`src/rtl/i2c_bus_arbiter_pkg.sv`:
```
//------------------------------------------------------------------------------
// i2c_arb_pkg
// Shared state encodings, watchdog default and requester indices.
// Revision: 1.0
//------------------------------------------------------------------------------
`default_nettype none

package i2c_arb_pkg;

    typedef enum logic [1:0] {
        IDLE   = 2'd0,
        LAUNCH = 2'd1,
        WAIT   = 2'd2,
        FINISH = 2'd3
    } arb_state_t;

    localparam logic [19:0] TIMEOUT_DEFAULT = 20'd500000;

    localparam logic REQ0 = 1'b0;
    localparam logic REQ1 = 1'b1;

endpackage

`default_nettype wire

```
`src/rtl/i2c_bus_arbiter_if.sv`:
```
//------------------------------------------------------------------------------
// i2c_bus_arbiter_if
// Requester handshakes plus the I2C module control/data lines.
// Revision: 1.0
//------------------------------------------------------------------------------
`default_nettype none

interface i2c_bus_arbiter_if;
    logic       Req0;
    logic       Req1;
    logic [7:0] Data0;
    logic [7:0] Data1;
    logic       Grant0;
    logic       Grant1;
    logic       Done0;
    logic       Done1;
    logic [7:0] RdData;
    logic       Error;
    logic       I2CEN;
    logic [7:0] I2CData;
    logic       I2CBusy;
    logic [7:0] I2CRdData;

    modport master (
        input  Req0, Req1, Data0, Data1, I2CBusy, I2CRdData,
        output Grant0, Grant1, Done0, Done1, RdData, Error, I2CEN, I2CData
    );

    modport slave (
        output Req0, Req1, Data0, Data1, I2CBusy, I2CRdData,
        input  Grant0, Grant1, Done0, Done1, RdData, Error, I2CEN, I2CData
    );
endinterface

`default_nettype wire

```
`src/rtl/i2c_bus_arbiter_rr_pick.sv`:
```
//------------------------------------------------------------------------------
// i2c_rr_pick
// Combinational two-way round-robin winner select.
// Revision: 1.0
//------------------------------------------------------------------------------
`default_nettype none

module i2c_rr_pick
    import i2c_arb_pkg::*;
(
    input  wire logic i_req0,
    input  wire logic i_req1,
    input  wire logic i_last,
    output logic      o_valid,
    output logic      o_idx
);

    always_comb begin
        o_valid = i_req0 | i_req1;
        o_idx   = REQ0;
        // On a tie the requester that did not own the bus last time wins
        if (i_req0 && i_req1) begin
            o_idx = ~i_last;
        end else if (i_req1) begin
            o_idx = REQ1;
        end
    end

endmodule

`default_nettype wire

```
`src/rtl/i2c_bus_arbiter.sv`:
```
//------------------------------------------------------------------------------
// i2c_bus_arbiter
// Round-robin arbiter and transaction sequencer with watchdog for an I2C module.
// Revision: 1.0
//------------------------------------------------------------------------------
`default_nettype none

module i2c_bus_arbiter
    import i2c_arb_pkg::*;
#(
    parameter int unsigned     TW      = 20,
    parameter logic [TW-1:0]   TIMEOUT = TW'(TIMEOUT_DEFAULT)
)(
    input  wire logic          CLK,
    input  wire logic          RESET,
    i2c_bus_arbiter_if.master  bus
);

    localparam logic [TW-1:0] c_wd_one = {{(TW-1){1'b0}}, 1'b1};

    arb_state_t    r_state;
    logic          r_last;
    logic          r_owner;
    logic          r_abort;
    logic [TW-1:0] r_wd;
    logic          r_grant0;
    logic          r_grant1;
    logic          r_done0;
    logic          r_done1;
    logic          r_error;
    logic          r_i2c_en;
    logic [7:0]    r_i2c_data;
    logic [7:0]    r_rd_data;

    logic          w_pick_valid;
    logic          w_pick_idx;
    logic [TW-1:0] w_wd_next;
    logic          w_wd_hit;

    i2c_rr_pick u_pick (
        .i_req0  (bus.Req0),
        .i_req1  (bus.Req1),
        .i_last  (r_last),
        .o_valid (w_pick_valid),
        .o_idx   (w_pick_idx)
    );

    // Hit is judged on the post-increment value so FINISH is entered TIMEOUT cycles after launch
    assign w_wd_next = (r_wd == TIMEOUT) ? r_wd : r_wd + c_wd_one;
    assign w_wd_hit  = (w_wd_next == TIMEOUT);

    always_ff @(posedge CLK or posedge RESET) begin
        if (RESET) begin
            r_state    <= IDLE;
            r_last     <= REQ1;
            r_owner    <= REQ0;
            r_abort    <= 1'b0;
            r_wd       <= '0;
            r_grant0   <= 1'b0;
            r_grant1   <= 1'b0;
            r_done0    <= 1'b0;
            r_done1    <= 1'b0;
            r_error    <= 1'b0;
            r_i2c_en   <= 1'b0;
            r_i2c_data <= 8'h00;
            r_rd_data  <= 8'h00;
        end else begin
            r_done0 <= 1'b0;
            r_done1 <= 1'b0;
            r_error <= 1'b0;
            case (r_state)
                IDLE: begin
                    r_wd <= '0;
                    if (w_pick_valid) begin
                        r_owner    <= w_pick_idx;
                        r_grant0   <= (w_pick_idx == REQ0);
                        r_grant1   <= (w_pick_idx == REQ1);
                        r_i2c_data <= (w_pick_idx == REQ1) ? bus.Data1 : bus.Data0;
                        r_i2c_en   <= 1'b1;
                        r_state    <= LAUNCH;
                    end
                end
                LAUNCH: begin
                    r_wd <= w_wd_next;
                    if (bus.I2CBusy) begin
                        r_i2c_en <= 1'b0;
                        r_state  <= WAIT;
                    end else if (w_wd_hit) begin
                        r_i2c_en  <= 1'b0;
                        r_abort   <= 1'b1;
                        r_rd_data <= 8'h00;
                        r_state   <= FINISH;
                    end
                end
                WAIT: begin
                    r_wd <= w_wd_next;
                    if (!bus.I2CBusy) begin
                        r_rd_data <= bus.I2CRdData;
                        r_state   <= FINISH;
                    end else if (w_wd_hit) begin
                        r_abort   <= 1'b1;
                        r_rd_data <= 8'h00;
                        r_state   <= FINISH;
                    end
                end
                FINISH: begin
                    r_done0  <= (r_owner == REQ0);
                    r_done1  <= (r_owner == REQ1);
                    r_error  <= r_abort;
                    r_last   <= r_owner;
                    r_grant0 <= 1'b0;
                    r_grant1 <= 1'b0;
                    r_abort  <= 1'b0;
                    r_state  <= IDLE;
                end
                default: r_state <= IDLE;
            endcase
        end
    end

    assign bus.Grant0  = r_grant0;
    assign bus.Grant1  = r_grant1;
    assign bus.Done0   = r_done0;
    assign bus.Done1   = r_done1;
    assign bus.Error   = r_error;
    assign bus.I2CEN   = r_i2c_en;
    assign bus.I2CData = r_i2c_data;
    assign bus.RdData  = r_rd_data;

endmodule

`default_nettype wire

```
`src/flat_wrapper.sv`:
```
// flat-port wrapper written by rule: the top's interface ports become plain ports
module i2c_bus_arbiter_flat import i2c_arb_pkg::*;
#(
    parameter int unsigned     TW      = 20,
    parameter logic [TW-1:0]   TIMEOUT = TW'(TIMEOUT_DEFAULT)
)
  (CLK, RESET, bus_Req0, bus_Req1, bus_Data0, bus_Data1, bus_I2CBusy, bus_I2CRdData, bus_Grant0, bus_Grant1, bus_Done0, bus_Done1, bus_RdData, bus_Error, bus_I2CEN, bus_I2CData);
  i2c_bus_arbiter_if bus_i ();
  input  wire logic CLK;
  input  wire logic RESET;
  input wire logic [$bits(bus_i.Req0)-1:0] bus_Req0;
  input wire logic [$bits(bus_i.Req1)-1:0] bus_Req1;
  input wire logic [$bits(bus_i.Data0)-1:0] bus_Data0;
  input wire logic [$bits(bus_i.Data1)-1:0] bus_Data1;
  input wire logic [$bits(bus_i.I2CBusy)-1:0] bus_I2CBusy;
  input wire logic [$bits(bus_i.I2CRdData)-1:0] bus_I2CRdData;
  output wire logic [$bits(bus_i.Grant0)-1:0] bus_Grant0;
  output wire logic [$bits(bus_i.Grant1)-1:0] bus_Grant1;
  output wire logic [$bits(bus_i.Done0)-1:0] bus_Done0;
  output wire logic [$bits(bus_i.Done1)-1:0] bus_Done1;
  output wire logic [$bits(bus_i.RdData)-1:0] bus_RdData;
  output wire logic [$bits(bus_i.Error)-1:0] bus_Error;
  output wire logic [$bits(bus_i.I2CEN)-1:0] bus_I2CEN;
  output wire logic [$bits(bus_i.I2CData)-1:0] bus_I2CData;
  assign bus_i.Req0 = bus_Req0;
  assign bus_i.Req1 = bus_Req1;
  assign bus_i.Data0 = bus_Data0;
  assign bus_i.Data1 = bus_Data1;
  assign bus_i.I2CBusy = bus_I2CBusy;
  assign bus_i.I2CRdData = bus_I2CRdData;
  assign bus_Grant0 = bus_i.Grant0;
  assign bus_Grant1 = bus_i.Grant1;
  assign bus_Done0 = bus_i.Done0;
  assign bus_Done1 = bus_i.Done1;
  assign bus_RdData = bus_i.RdData;
  assign bus_Error = bus_i.Error;
  assign bus_I2CEN = bus_i.I2CEN;
  assign bus_I2CData = bus_i.I2CData;
  i2c_bus_arbiter #(.TW(TW), .TIMEOUT(TIMEOUT)) u_core (.CLK(CLK), .RESET(RESET), .bus(bus_i));
endmodule
```
`config.mk`:
```
export PLATFORM = ihp-sg13g2
export DESIGN_NAME = i2c_bus_arbiter_flat
export DESIGN_NICKNAME = d
export VERILOG_FILES = /design/src/rtl/i2c_bus_arbiter_pkg.sv /design/src/rtl/i2c_bus_arbiter_if.sv /design/src/rtl/i2c_bus_arbiter_rr_pick.sv /design/src/rtl/i2c_bus_arbiter.sv /design/src/flat_wrapper.sv
export SDC_FILE = /design/constraint.sdc
export NUM_CORES = 1
export LEC_CHECK = 0
export BUFFER_PORTS_ARGS = -buffer_cell sg13g2_buf_4
export CAP_MARGIN = 20
export CORE_MARGIN = 20
export CORE_UTILIZATION = 30
export DETAILED_ROUTE_END_ITERATION = 12
export PLACE_DENSITY_LB_ADDON = 0.12
export SYNTH_ARGS = -nofsm -noshare
export SYNTH_HDL_FRONTEND = slang
export SYNTH_SLANG_ARGS = --single-unit
```
`constraint.sdc`:
```
create_clock -name CLK -period 3.3 [get_ports CLK]
set_clock_uncertainty 0.15 [all_clocks]
set_input_delay 0.66 -clock CLK [delete_from_list [all_inputs] [get_ports CLK]]
set_output_delay 0.66 -clock CLK [all_outputs]
set_load 0.02 [all_outputs]
```
After elaboration in Yosys (flattened, before gate mapping)
Index checks and enable logic that the tools add are counted.
Word-level totals
  input bits: 29
  output and inout port bits: 22
  word-level logic and storage cells: 69
  register bits after elaboration: 47
Operators by class
  bitwise logic cells: 4
  eq/ne operators: 9
  reductions and logical operators: 13
  mux-type cells: 29
  add/subtract/negate cells: 1
Operators with widths (number)
  20-bit by 19-bit == test with 1-bit output (second input constant): 2
  20-bit one-hot mux with 2 select lines: 1
  8-bit two-way mux: 4
  20-bit by 1-bit adder with 20-bit output (second input constant): 1
  20-bit two-way mux: 1
  8-bit one-hot mux with 2 select lines: 1
  1-bit two-way mux: 13
  2-bit two-way mux: 4
  2-bit one-hot mux with 4 select lines: 1
  2-bit nonzero test: 4
  2-bit inequality test (second input constant): 3
  1-bit one-hot mux with 2 select lines: 3
  2-bit AND reduction: 3
  3-bit AND reduction: 2
  2-bit == test (second input constant): 2
  3-bit by 2-bit inequality test with 1-bit output (second input constant): 1
  1-bit NOT: 3
  1-bit one-hot mux with 3 select lines: 1
  3-bit nonzero test: 1
  2-bit by 1-bit == test with 1-bit output (second input constant): 1
  2-bit zero test: 1
  2-bit OR reduction: 1
  1-bit logical AND: 1
  1-bit bitwise OR: 1

Logic depth before layout (Yosys ltp)
Gate-level depths: netlist of run 1.
  depth in word-level cells: 6
  mapped depth: 7
  gate-level depth less buffers: 6

Cells and area by module
Synthesis of run 1 repeated with hierarchy kept, for this count alone.
Second synthesis, totals
  cells, all modules: 293
  area, all modules: 4517.7 sq um
Modules (own cells, without submodules)
  i2c_bus_arbiter: area an instance 4494.1 sq um, times used 1, cells each 290, sequential area each 2302.5 sq um
  i2c_rr_pick: area an instance 23.6 sq um, times used 1, cells each 3, sequential area each 0.0 sq um

Least setup slack after synthesis of run 1
No wires, ideal clock.
  path kind: in2reg
  start: in bus_I2CBusy
  end: reg u_core.r_rd_data[0], in the netlist u_core.bus.RdData[0]
  arrival time: 1367 ps
  data required time: 3033 ps
  path buffers: 1
  setup time: 117 ps
  slack: 1666 ps
  cell stages on the path: 4
  cells stage by stage: buf_1 -> nor2_1 -> mux2_1 -> and2_1
On the way
  cells in the longest elaborated chain, start to end: 2
  elaborated cells on any way between the ends: 4
  classes of those cells: 1 x eq/ne; 2 x mux; 1 x reduce/logical
RTL lines
  from (decl): RTL line flat_wrapper.sv:15  | input wire logic [$bits(bus_i.I2CBusy)-1:0] bus_I2CBusy;
  8-bit two-way mux / 2-bit inequality test (equally long branches)
  8-bit one-hot mux with 2 select lines / 2-bit AND reduction (equally long branches)
  to (signal assigned): RTL line i2c_bus_arbiter.sv:98  | r_rd_data <= bus.I2CRdData;
  to (decl): RTL line i2c_bus_arbiter.sv:33  | logic [7:0] r_rd_data;
Several ways; a longest one is shown, not always the timed one.
A chain may end at the register's enable or synchronous reset.

Worst setup path in the final report of run 1
  start: reg u_core.r_wd[2]
  end: reg u_core.r_wd[19]
On the way
  cells in the longest elaborated chain, start to end: 3
  elaborated cells on any way between the ends: 4
  classes of those cells: 1 x add/sub; 1 x eq/ne; 2 x mux
RTL lines
  from (decl): RTL line i2c_bus_arbiter.sv:25  | logic [TW-1:0] r_wd;
  from (signal assigned): RTL line i2c_bus_arbiter.sv:84  | r_wd <= w_wd_next;
  from (signal assigned): RTL line i2c_bus_arbiter.sv:96  | r_wd <= w_wd_next;
  20-bit by 1-bit adder with 20-bit output / 20-bit by 19-bit == test with 1-bit output (equally long branches): RTL line i2c_bus_arbiter.sv:49  | assign w_wd_next = (r_wd == TIMEOUT) ? r_wd : r_wd + c_wd_one;
  20-bit two-way mux (*): RTL line i2c_bus_arbiter.sv:49
  20-bit one-hot mux with 2 select lines (*): RTL line i2c_bus_arbiter.sv:71  | case (r_state)
Mark *: on every way between the ends. The rest lies on a longest branch, timed or not.

==> results of run 1 <==
## flip-flops by register name, summed over array words and instances (netlist names)
name / count
u_core.bus.RdData: 8
u_core.bus.I2CEN: 1
u_core.bus.Done0: 1
u_core.r_wd: 20
u_core.bus.Grant0: 1
u_core.bus.Done1: 1
u_core.r_abort: 1
u_core.bus.I2CData: 8
u_core.r_state: 2
u_core.bus.Error: 1
u_core.r_last: 1
u_core.bus.Grant1: 1
u_core.r_owner: 1
## logic make-up after synthesis
logic type | count (synthesis)
and+or+nand+nor | 110
DFF | 47
buffers and inverters | 16
AOI/OAI and AO/OA | 25
xor gates and xnor gates | 19
muxes | 9
## cell type report
type / instances / area, um^2
fill: 844 / 8200
sequential: 47 / 2300
multi-input combinational: 163 / 1660
timing repair buffer: 63 / 820
clock buffer: 9 / 131
inverter: 9 / 49.0
clock inverter: 1 / 5.44
## through the flow
stage	hold WS, ps	util	power, mW	cells
2_1_floorplan	102	-	1.34	226
3_3_place_gp	122	0.367	1.58	282
3_5_place_dp	118	0.367	1.57	282
4_1_cts	132	0.377	1.80	292
5_1_grt	154	0.377	1.87	292
6_report	135	0.377	1.78	292
## worst register-to-register path, stage delays in order (launching register included)
cell      delay [ps]
dfrbpq_1         240
and3_1           170
nand4_1          340
nor3_2           250
nand4_1          180
xor2_1           130
nor2_1            50
## power by group through the flow
stage,Sequential (mW),Clock (mW),Combinational (mW)
2_1_floorplan,1.11,0,0.229
3_3_place_gp,1.06,0,0.516
3_5_place_dp,1.06,0,0.514
4_1_cts,1.05,0.235,0.517
5_1_grt,1.06,0.259,0.556
6_report,1.05,0.227,0.501
## cell usage in the layout (no fill, tap or decap), drive strengths merged
| cell type | n |
|---|---|
| mux2 | 9 |
| a22oi | 10 |
| nand4 | 8 |
| nor2 | 27 |
| dfrbpq | 47 |
| xor2 | 8 |
| nand3b | 1 |
| a21o | 6 |
| nand2 | 30 |
| nor4 | 2 |
| nor3 | 7 |
| xnor2 | 11 |
| a21oi | 3 |
| and2 | 16 |
| o21ai | 5 |
| and4 | 1 |
| nand3 | 6 |
| inv | 10 |
| and3 | 5 |
| a221oi | 1 |
| buf | 72 |
| nor2b | 2 |
| or2 | 1 |
| nand2b | 4 |
## per-layer routing
metal / track usage / routed length (um)
Metal5: 0 / 0
Metal4: 0 / 55
Metal3: 0.0747 / 3520
Metal2: 0.100 / 3590
## worst max path at each step
stage / endpoint / depth (start not counted)
6_report: u_core.r_wd[19] / 6
5_1_grt: u_core.r_wd[18] / 6
4_1_cts: u_core.bus.RdData[1] / 6
3_5_place_dp: u_core.bus.RdData[1] / 6
3_3_place_gp: u_core.bus.RdData[4] / 6
2_1_floorplan: u_core.bus.Done0 / 1
==> metrics.txt, run 1 <==
most common cell in the netlist dfrbpq_1; Total Wirelength 7160 um; Port Buffers 50; status finished, final reports clean; GRT Residual Overflow 0; CTS Sinks 47; Setup TNS 0 ps; TritonCTS Buffers 9; Post-Syn Instances 226; hold path depth 1; Finish-stage setup viols 0; DP Worst Slack 1510 ps; sequential area share after synthesis 0.567; DR vias/cell 5.76; Rows 30; DR iter-0 viols 47; Skew-Pair Late Insertion Delay 240 ps; global-route wire length before repair 11500 um; synthesized flop and latch total 47; Pins Over Slew Limit 0; final period utilization 0.492; largest fanout on the critical path 6; worst-case clock buffer depth 2; crit start category flip-flop; Synth Warn # 1; commonest cells in the netlist dfrbpq_1 (47), nand2_1 (29), nor2_1 (27); PD cells 358 mW/mm^2; worst r2r src u_core.r_wd[2]; fin nets 322; Die X 156 um; area of the mapped netlist 0.00406 mm^2; critical-path cell list and3_1, nand4_1, nor3_2, nand4_1, xor2_1, nor2_1; Net Sw Frac 0.247; Tapcell Cnt 0; Post-Syn Nets 255; synthesized area per cell 18.0 um^2; crit path launch u_core.r_wd[2]; layout cell share with drive strength beyond 1 0.209; CP arrival 1590 ps; simple-gate share of the synthesized area 0.234; post-DP HPWL 5580 um; Slew @ Worst Pin 449 ps; Max-slew headroom 0.821; post-route cell area 0.00497 mm^2; post-route minimum period 1620 ps; # H-tree levels 3; root buffer cell buf_4; fin worst setup slack 1680 ps; global-route usage over all layers 0.0431; Max rail drop VDD 0.00323 V; Die Height 156 um; worst hold path startpoint u_core.r_owner; Max-Cap Viols 0; die area 0.0245 mm^2; fmax 615 MHz; routed len/inst 24.5 um; Critical Path Most Common Cell nand4_1; # IOs 51; r2r setup slk 1680 ps; reg2reg end u_core.r_wd[19]; CTS tree built; cell taking the most area after synthesis dfrbpq_1; # DRC 0; max-fanout violation count 0; largest family of logic cells by synthesized area simple AND/OR/NAND/NOR gates; GP Congestion 0.521; vias in the first global route 1832; Logic pwr share 0.282; hold buffers post-CTS 0; Worst Hold Class reg -> reg; Synth top area share 0.567; largest net degree at the start of global routing 9; P_int 1.34 mW; Top delay family on crit path simple AND/OR/NAND/NOR gates; postcts setup bufs 0; initial antenna violation count 0; drt pass-1 iters 4; WP buf/inv 0; placed cell area 0.00483 mm^2; hold path endpoint u_core.bus.Done0; RSZ-0062 raised after global routing false; switching power total 0.439 mW; WP data required 3270 ps; critical path type reg -> reg; post-synthesis mux area share 0.0402; Reg2Reg Depth 6; top cells by area, synth dfrbpq_1 (57%), nand2_1 (5.2%), nor2_1 (4.8%); Compound-Gate Fraction of Synth Area 0.0669; Leak 535 nW; Slowest cell on crit path nand4_1; Clock Power Share 0.128; XOR/XNOR Fraction of Synth Area 0.0679; Initial Util 0.309; Diodes inserted 0; CP peak stage delay 340 ps; post-cts sizing count 0; ANT nets after route 0; top_reg_cell synth dfrbpq_1; CP Capture Type flip-flop; sequential power share 0.590; routed vias 1681; clk slew on worst S/H paths 50 ps; Hold Fails Final Rpt 0; core box area 0.0132 mm^2; area grow syn2layout 22.3%; Synth cell types 26
Power figures use the tool's default switching activity.
==> inputs of run 2 (changes only) <==
==> constraint.sdc (replaced) <==
create_clock -name CLK -period 1.4 [get_ports CLK]
set_clock_uncertainty 0.15 [all_clocks]
set_input_delay 0.28 -clock CLK [delete_from_list [all_inputs] [get_ports CLK]]
set_output_delay 0.28 -clock CLK [all_outputs]
set_load 0.02 [all_outputs]
==> metrics.txt, run 2 (same netlist as run 1, synthesis figures left out) <==
DR iter-0 viols 54 (+15%); Net Sw Frac 0.244 (-0.00327); switching power total 1.03 mW (+140%); Max rail drop VDD 0.0129 V (+300%); Tapcell Cnt 0 (unchanged); critical-path cell list and2_1, and2_1, nand4_1, o21ai_1, nand3_1, buf_1, a21o_1; Port Buffers 50 (unchanged); layout cell share with drive strength beyond 1 0.231 (+0.0219); post-DP HPWL 5970 um (+6.9%); global-route wire length before repair 12000 um (+4.4%); initial antenna violation count 0 (unchanged); global-route usage over all layers 0.0444 (+0.00136); crit start category flip-flop; Max-Cap Viols 0 (unchanged); root buffer cell buf_4; final period utilization 0.984 (+0.492); Pins Over Slew Limit 0 (unchanged); max reg flops 20 (unchanged); Setup TNS 0 ps (unchanged); largest fanout on the critical path 5 (-1); status finished, final reports clean; RSZ-0062 raised after global routing true; worst-case clock buffer depth 2 (unchanged); Die Height 156 um (unchanged); Top delay family on crit path simple AND/OR/NAND/NOR gates; CTS tree built; PD cells 805 mW/mm^2 (+130%); routed vias 1796 (+6.8%); fmax 726 MHz (+18%); CP arrival 1350 ps (-240 ps); GP Congestion 0.520 (about the same); CP peak stage delay 220 ps (-120 ps); placed cell count 308 (+9.2%); Top reg by flops u_core.r_wd; WP buf/inv 1 (+1); # H-tree levels 3 (unchanged); Finish-stage setup viols 0 (unchanged); routed len/inst 23.2 um (-5.6%); Skew-Pair Late Insertion Delay 230 ps (about the same); DP Worst Slack -9.65 ps (-1520 ps); # DRC 0 (unchanged); Die X 156 um (unchanged); core box area 0.0132 mm^2 (unchanged); CP Capture Type flip-flop; area grow syn2layout 29.8%; Slowest cell on crit path dfrbpq_1; Non-Filler Instances 325 (+11%); Max-slew headroom 0.913 (+0.0921); Slew @ Worst Pin 218 ps (-231 ps); Initial Util 0.309 (unchanged); Clock Power Share 0.124 (-0.004); hold_ws 93.2 ps (-41.9 ps); Total Wirelength 7530 um (+5.1%); Worst Hold Class in -> reg; P_int 3.21 mW (+140%); sequential power share 0.578 (-0.012); max-fanout violation count 0 (unchanged); commonest non-fill, non-tap cells in the layout buf_4 (59), dfrbpq_1 (46), buf_1 (37); Logic pwr share 0.298 (+0.016); Rows 30 (unchanged); die area 0.0245 mm^2 (unchanged); Critical Path Most Common Cell and2_1; # IOs 51 (unchanged); Diodes inserted 0 (unchanged); post-route minimum period 1380 ps (-247 ps); most common cell after layout, fill and taps aside buf_4; GRT Residual Overflow 0 (unchanged); largest net degree at the start of global routing 9 (unchanged); CTS Sinks 47 (unchanged); Leak 519 nW (-3.1%); Hold Fails Final Rpt 0 (unchanged); DR vias/cell 5.53 (-4.0%); fin worst setup slack 22.0 ps (-1650 ps); TritonCTS Buffers 9 (unchanged); WP data required 1370 ps (-1900 ps); vias in the first global route 1951 (+6.5%); hold buffers post-CTS 0 (unchanged); drt pass-1 iters 4 (unchanged); critical path type reg -> reg; ANT nets after route 0 (unchanged); clk slew on worst S/H paths 50 ps (about the same); fin nets 355 (+10%)
-- run 2: metal layers --
layer	vias to the layer above	track usage	wire length, um
Metal2	782	0.106	3920
Metal4	0	0	26
Metal3	8	0.0752	3580
Metal1	1006	-	-
Metal5	-	0	0
-- run 2: stage by stage --
stage                     cell area (um^2)   util  power (mW)
after floorplan                       4070      -        3.15
after global placement                5070  0.385        3.78
after detailed placement              5070  0.385        3.78
after CTS                             5210  0.396        4.31
after global routing                  5270  0.400        4.48
final                                 5270  0.400        4.25
-- run 2: layout make-up --
| type | instances | area (um^2) |
|---|---|---|
| Fill cell | 838 | 7900 |
| Sequential cell | 47 | 2300 |
| Multi-Input combinational cell | 163 | 1680 |
| Timing Repair Buffer | 96 | 1100 |
| Clock buffer | 9 | 131 |
| Inverter | 9 | 50.8 |
| Clock inverter | 1 | 5.44 |
-- run 2: final timing paths --
check                                        end  slack (ps)  cells past startpoint            from
min in group asynchronous      u_core.bus.Grant1         170                      2           RESET
max reg2reg                     u_core.bus.I2CEN          20                      7  u_core.r_wd[1]
max in group asynchronous        u_core.r_wd[10]         600                      4           RESET
max                             u_core.bus.I2CEN          20                      7  u_core.r_wd[1]
min reg2reg                     u_core.bus.Done0         130                      1  u_core.r_owner
min                        u_core.bus.I2CData[0]          90                      3    bus_Data0[0]
-- run 2: timing repair --
item / in CTS / in global routing
gates resized for setup: 0 / 5
setup buffers: 1 / 6
endpoints found under the setup margin: 4 / 19
pin swaps: 4 / 9
-- run 2: worst min-delay path, cell delays in order --
cell and delay, ps:
buf_4 60, a22oi_1 60, nand2_1 50
-- run 2: power groups by stage --
stage	clock, mW	combinational (mW)	sequential (mW)
6_report	0.527	1.26	2.45
5_1_grt	0.594	1.40	2.49
4_1_cts	0.554	1.30	2.46
3_5_place_dp	0	1.29	2.48
3_3_place_gp	0	1.30	2.48
2_1_floorplan	0	0.540	2.61
==> inputs of run 3 (changes only) <==
--- a/config.mk
+++ b/config.mk
@@ -9,8 +9,10 @@
 export CAP_MARGIN = 20
 export CORE_MARGIN = 20
 export CORE_UTILIZATION = 30
+export CTS_CLUSTER_DIAMETER = 40
 export DETAILED_ROUTE_END_ITERATION = 12
 export PLACE_DENSITY_LB_ADDON = 0.12
+export RECOVER_POWER = 100
 export SYNTH_ARGS = -nofsm -noshare
 export SYNTH_HDL_FRONTEND = slang
 export SYNTH_SLANG_ARGS = --single-unit
==> metrics.txt, run 3 (same netlist as run 1, synthesis figures left out) <==
crit path launch u_core.r_wd[1]; PD cells 800 mW/mm^2 (-0.56%); # IOs 51 (unchanged); DR vias/cell 5.54 (+0.33%); root buffer cell buf_4; TritonCTS Buffers 9 (unchanged); Tapcell Cnt 0 (unchanged); hold buffers post-CTS 0 (unchanged); core box area 0.0132 mm^2 (unchanged); layout cell share with drive strength beyond 1 0.135 (-0.0954); Critical Path Most Common Cell and2_1; DP Worst Slack -9.65 ps (unchanged); fin worst setup slack 20.2 ps (-1.82 ps); critical path type reg -> reg; max reg flops 20 (unchanged); CP arrival 1350 ps (about the same); # DRC 0 (unchanged); Skew-Pair Late Insertion Delay 230 ps (about the same); vias in the first global route 1951 (unchanged); global-route usage over all layers 0.0444 (unchanged); most common cell after layout, fill and taps aside buf_1; worst-case clock buffer depth 2 (unchanged); Max-slew headroom 0.910 (-0.00264); largest fanout on the critical path 5 (unchanged); Worst Hold Class in -> reg; status finished, final reports clean; Core Util, Final 0.385 (-0.0153); Max-Cap Viols 0 (unchanged); RSZ-0062 raised after global routing true; GP Congestion 0.520 (unchanged); Diodes inserted 0 (unchanged); routed vias 1802 (+0.33%); worst hold path startpoint bus_Data0[0]; total power 4.06 mW (-4.4%); Reg2Reg Depth 7 (unchanged); max-fanout violation count 0 (unchanged); clk slew on worst S/H paths 50 ps (about the same); post-route cell area 0.00507 mm^2 (-3.8%); Max rail drop VDD 0.0129 V (-0.30%); commonest non-fill, non-tap cells in the layout buf_1 (63), dfrbpq_1 (46), buf_4 (36); ANT nets after route 0 (unchanged); post-DP HPWL 5970 um (unchanged); crit start category flip-flop; hold path depth 3 (unchanged); Port Buffers 50 (unchanged); Top delay family on crit path simple AND/OR/NAND/NOR gates; Hold Fails Final Rpt 0 (unchanged); routed len/inst 23.2 um (about the same); Pins Over Slew Limit 0 (unchanged); global-route wire length before repair 12000 um (unchanged); fin nets 355 (unchanged); Setup TNS 0 ps (unchanged); Finish-stage setup viols 0 (unchanged); area grow syn2layout 24.8%; CTS Sinks 47 (unchanged); Levels on crit path 7 (unchanged); Total Wirelength 7530 um (about the same); initial antenna violation count 0 (unchanged); final period utilization 0.986 (+0.00130); Initial Util 0.309 (unchanged); WP data required 1370 ps (about the same); # H-tree levels 3 (unchanged); CP Capture Type flip-flop; die area 0.0245 mm^2 (unchanged); critical-path cell list and2_1, and2_1, nand4_1, o21ai_1, nand3_1, buf_1, a21o_1; CTS tree built; fmax 725 MHz (-0.13%); Die X 156 um (unchanged); WP buf/inv 1 (unchanged); worst r2r src u_core.r_wd[1]; Fill cells 860 (+2.6%); CP peak stage delay 220 ps (about the same); drt pass-1 iters 4 (unchanged); post-route minimum period 1380 ps (+1.82 ps); DR iter-0 viols 42 (-22%); Die Height 156 um (unchanged); Slew @ Worst Pin 225 ps (+6.61 ps); Rows 30 (unchanged); Leak 524 nW (+0.97%); Top reg by flops u_core.r_wd; GRT Residual Overflow 0 (unchanged); placed cell area 0.00507 mm^2 (unchanged); largest net degree at the start of global routing 9 (unchanged); Slowest cell on crit path dfrbpq_1
-- run 3: cell count changes in the layout (fill, tap and decap cells not counted), sizes merged --
| cell | before | now |
|---|---|---|
| buf | 105 | 104 |
| dlygate4sd2 | 0 | 1 |
-- run 3: cell type report --
type	count	area, um^2	area share
inverters	9	49.0	0.00966
clock inverters	1	5.44	0.00107
multi-input cells	163	1660	0.327
flip-flops and latches	47	2300	0.454
repair buffers	96	924	0.182
clock buffers	9	131	0.0258
-- run 3: power breakdown --
| part | internal, mW | total [mW] | switching [mW] |
|---|---|---|---|
| clock network | 0.239 | 0.528 | 0.289 |
| registers | 2.31 | 2.44 | 0.122 |
| logic | 0.489 | 1.10 | 0.607 |
| total | 3.04 | 4.06 | 1.02 |
-- run 3: worst paths after layout --
check / end / slack [ps]
hold reg to reg: u_core.bus.I2CData[0] / 130
setup / recovery: u_core.bus.I2CEN / 20
setup reg to reg: u_core.bus.I2CEN / 20
max in group asynchronous: u_core.r_wd[6] / 180
min in group asynchronous: u_core.bus.I2CData[0] / 380
hold / removal: u_core.bus.I2CData[0] / 90
-- run 3: layer usage --
layer	GRT usage	wire [um]	vias up
Metal1	-	-	1003
Metal2	0.106	3880	791
Metal3	0.0752	3630	8
Metal4	0	26	0
Metal5	0	0	-
-- run 3: worst reg2reg max path, stage delays in order, from the launching register on --
cell and delay (ps):
dfrbpq_1 220, and2_1 120, and2_1 100, nand4_1 140, o21ai_1 160, nand3_1 170
buf_1 100, a21o_1 100
-- run 3: through the flow --
step / std cells / hold slack [ps]
floorplan: 226 / 102
global placement: 308 / 123
detailed placement: 308 / 123
CTS: 319 / 73.9
global route: 325 / 70.9
finish: 325 / 92.5
-- run 3: what timing repair did --
| item | in CTS | in global routing |
|---|---|---|
| gates cloned | 0 | 0 |
| endpoints found under the setup margin | 4 | 19 |
| gates resized for setup | 0 | 5 |
| setup buffers | 1 | 6 |
| pin swaps | 4 | 9 |
| endpoints found under the hold margin | 0 | 0 |
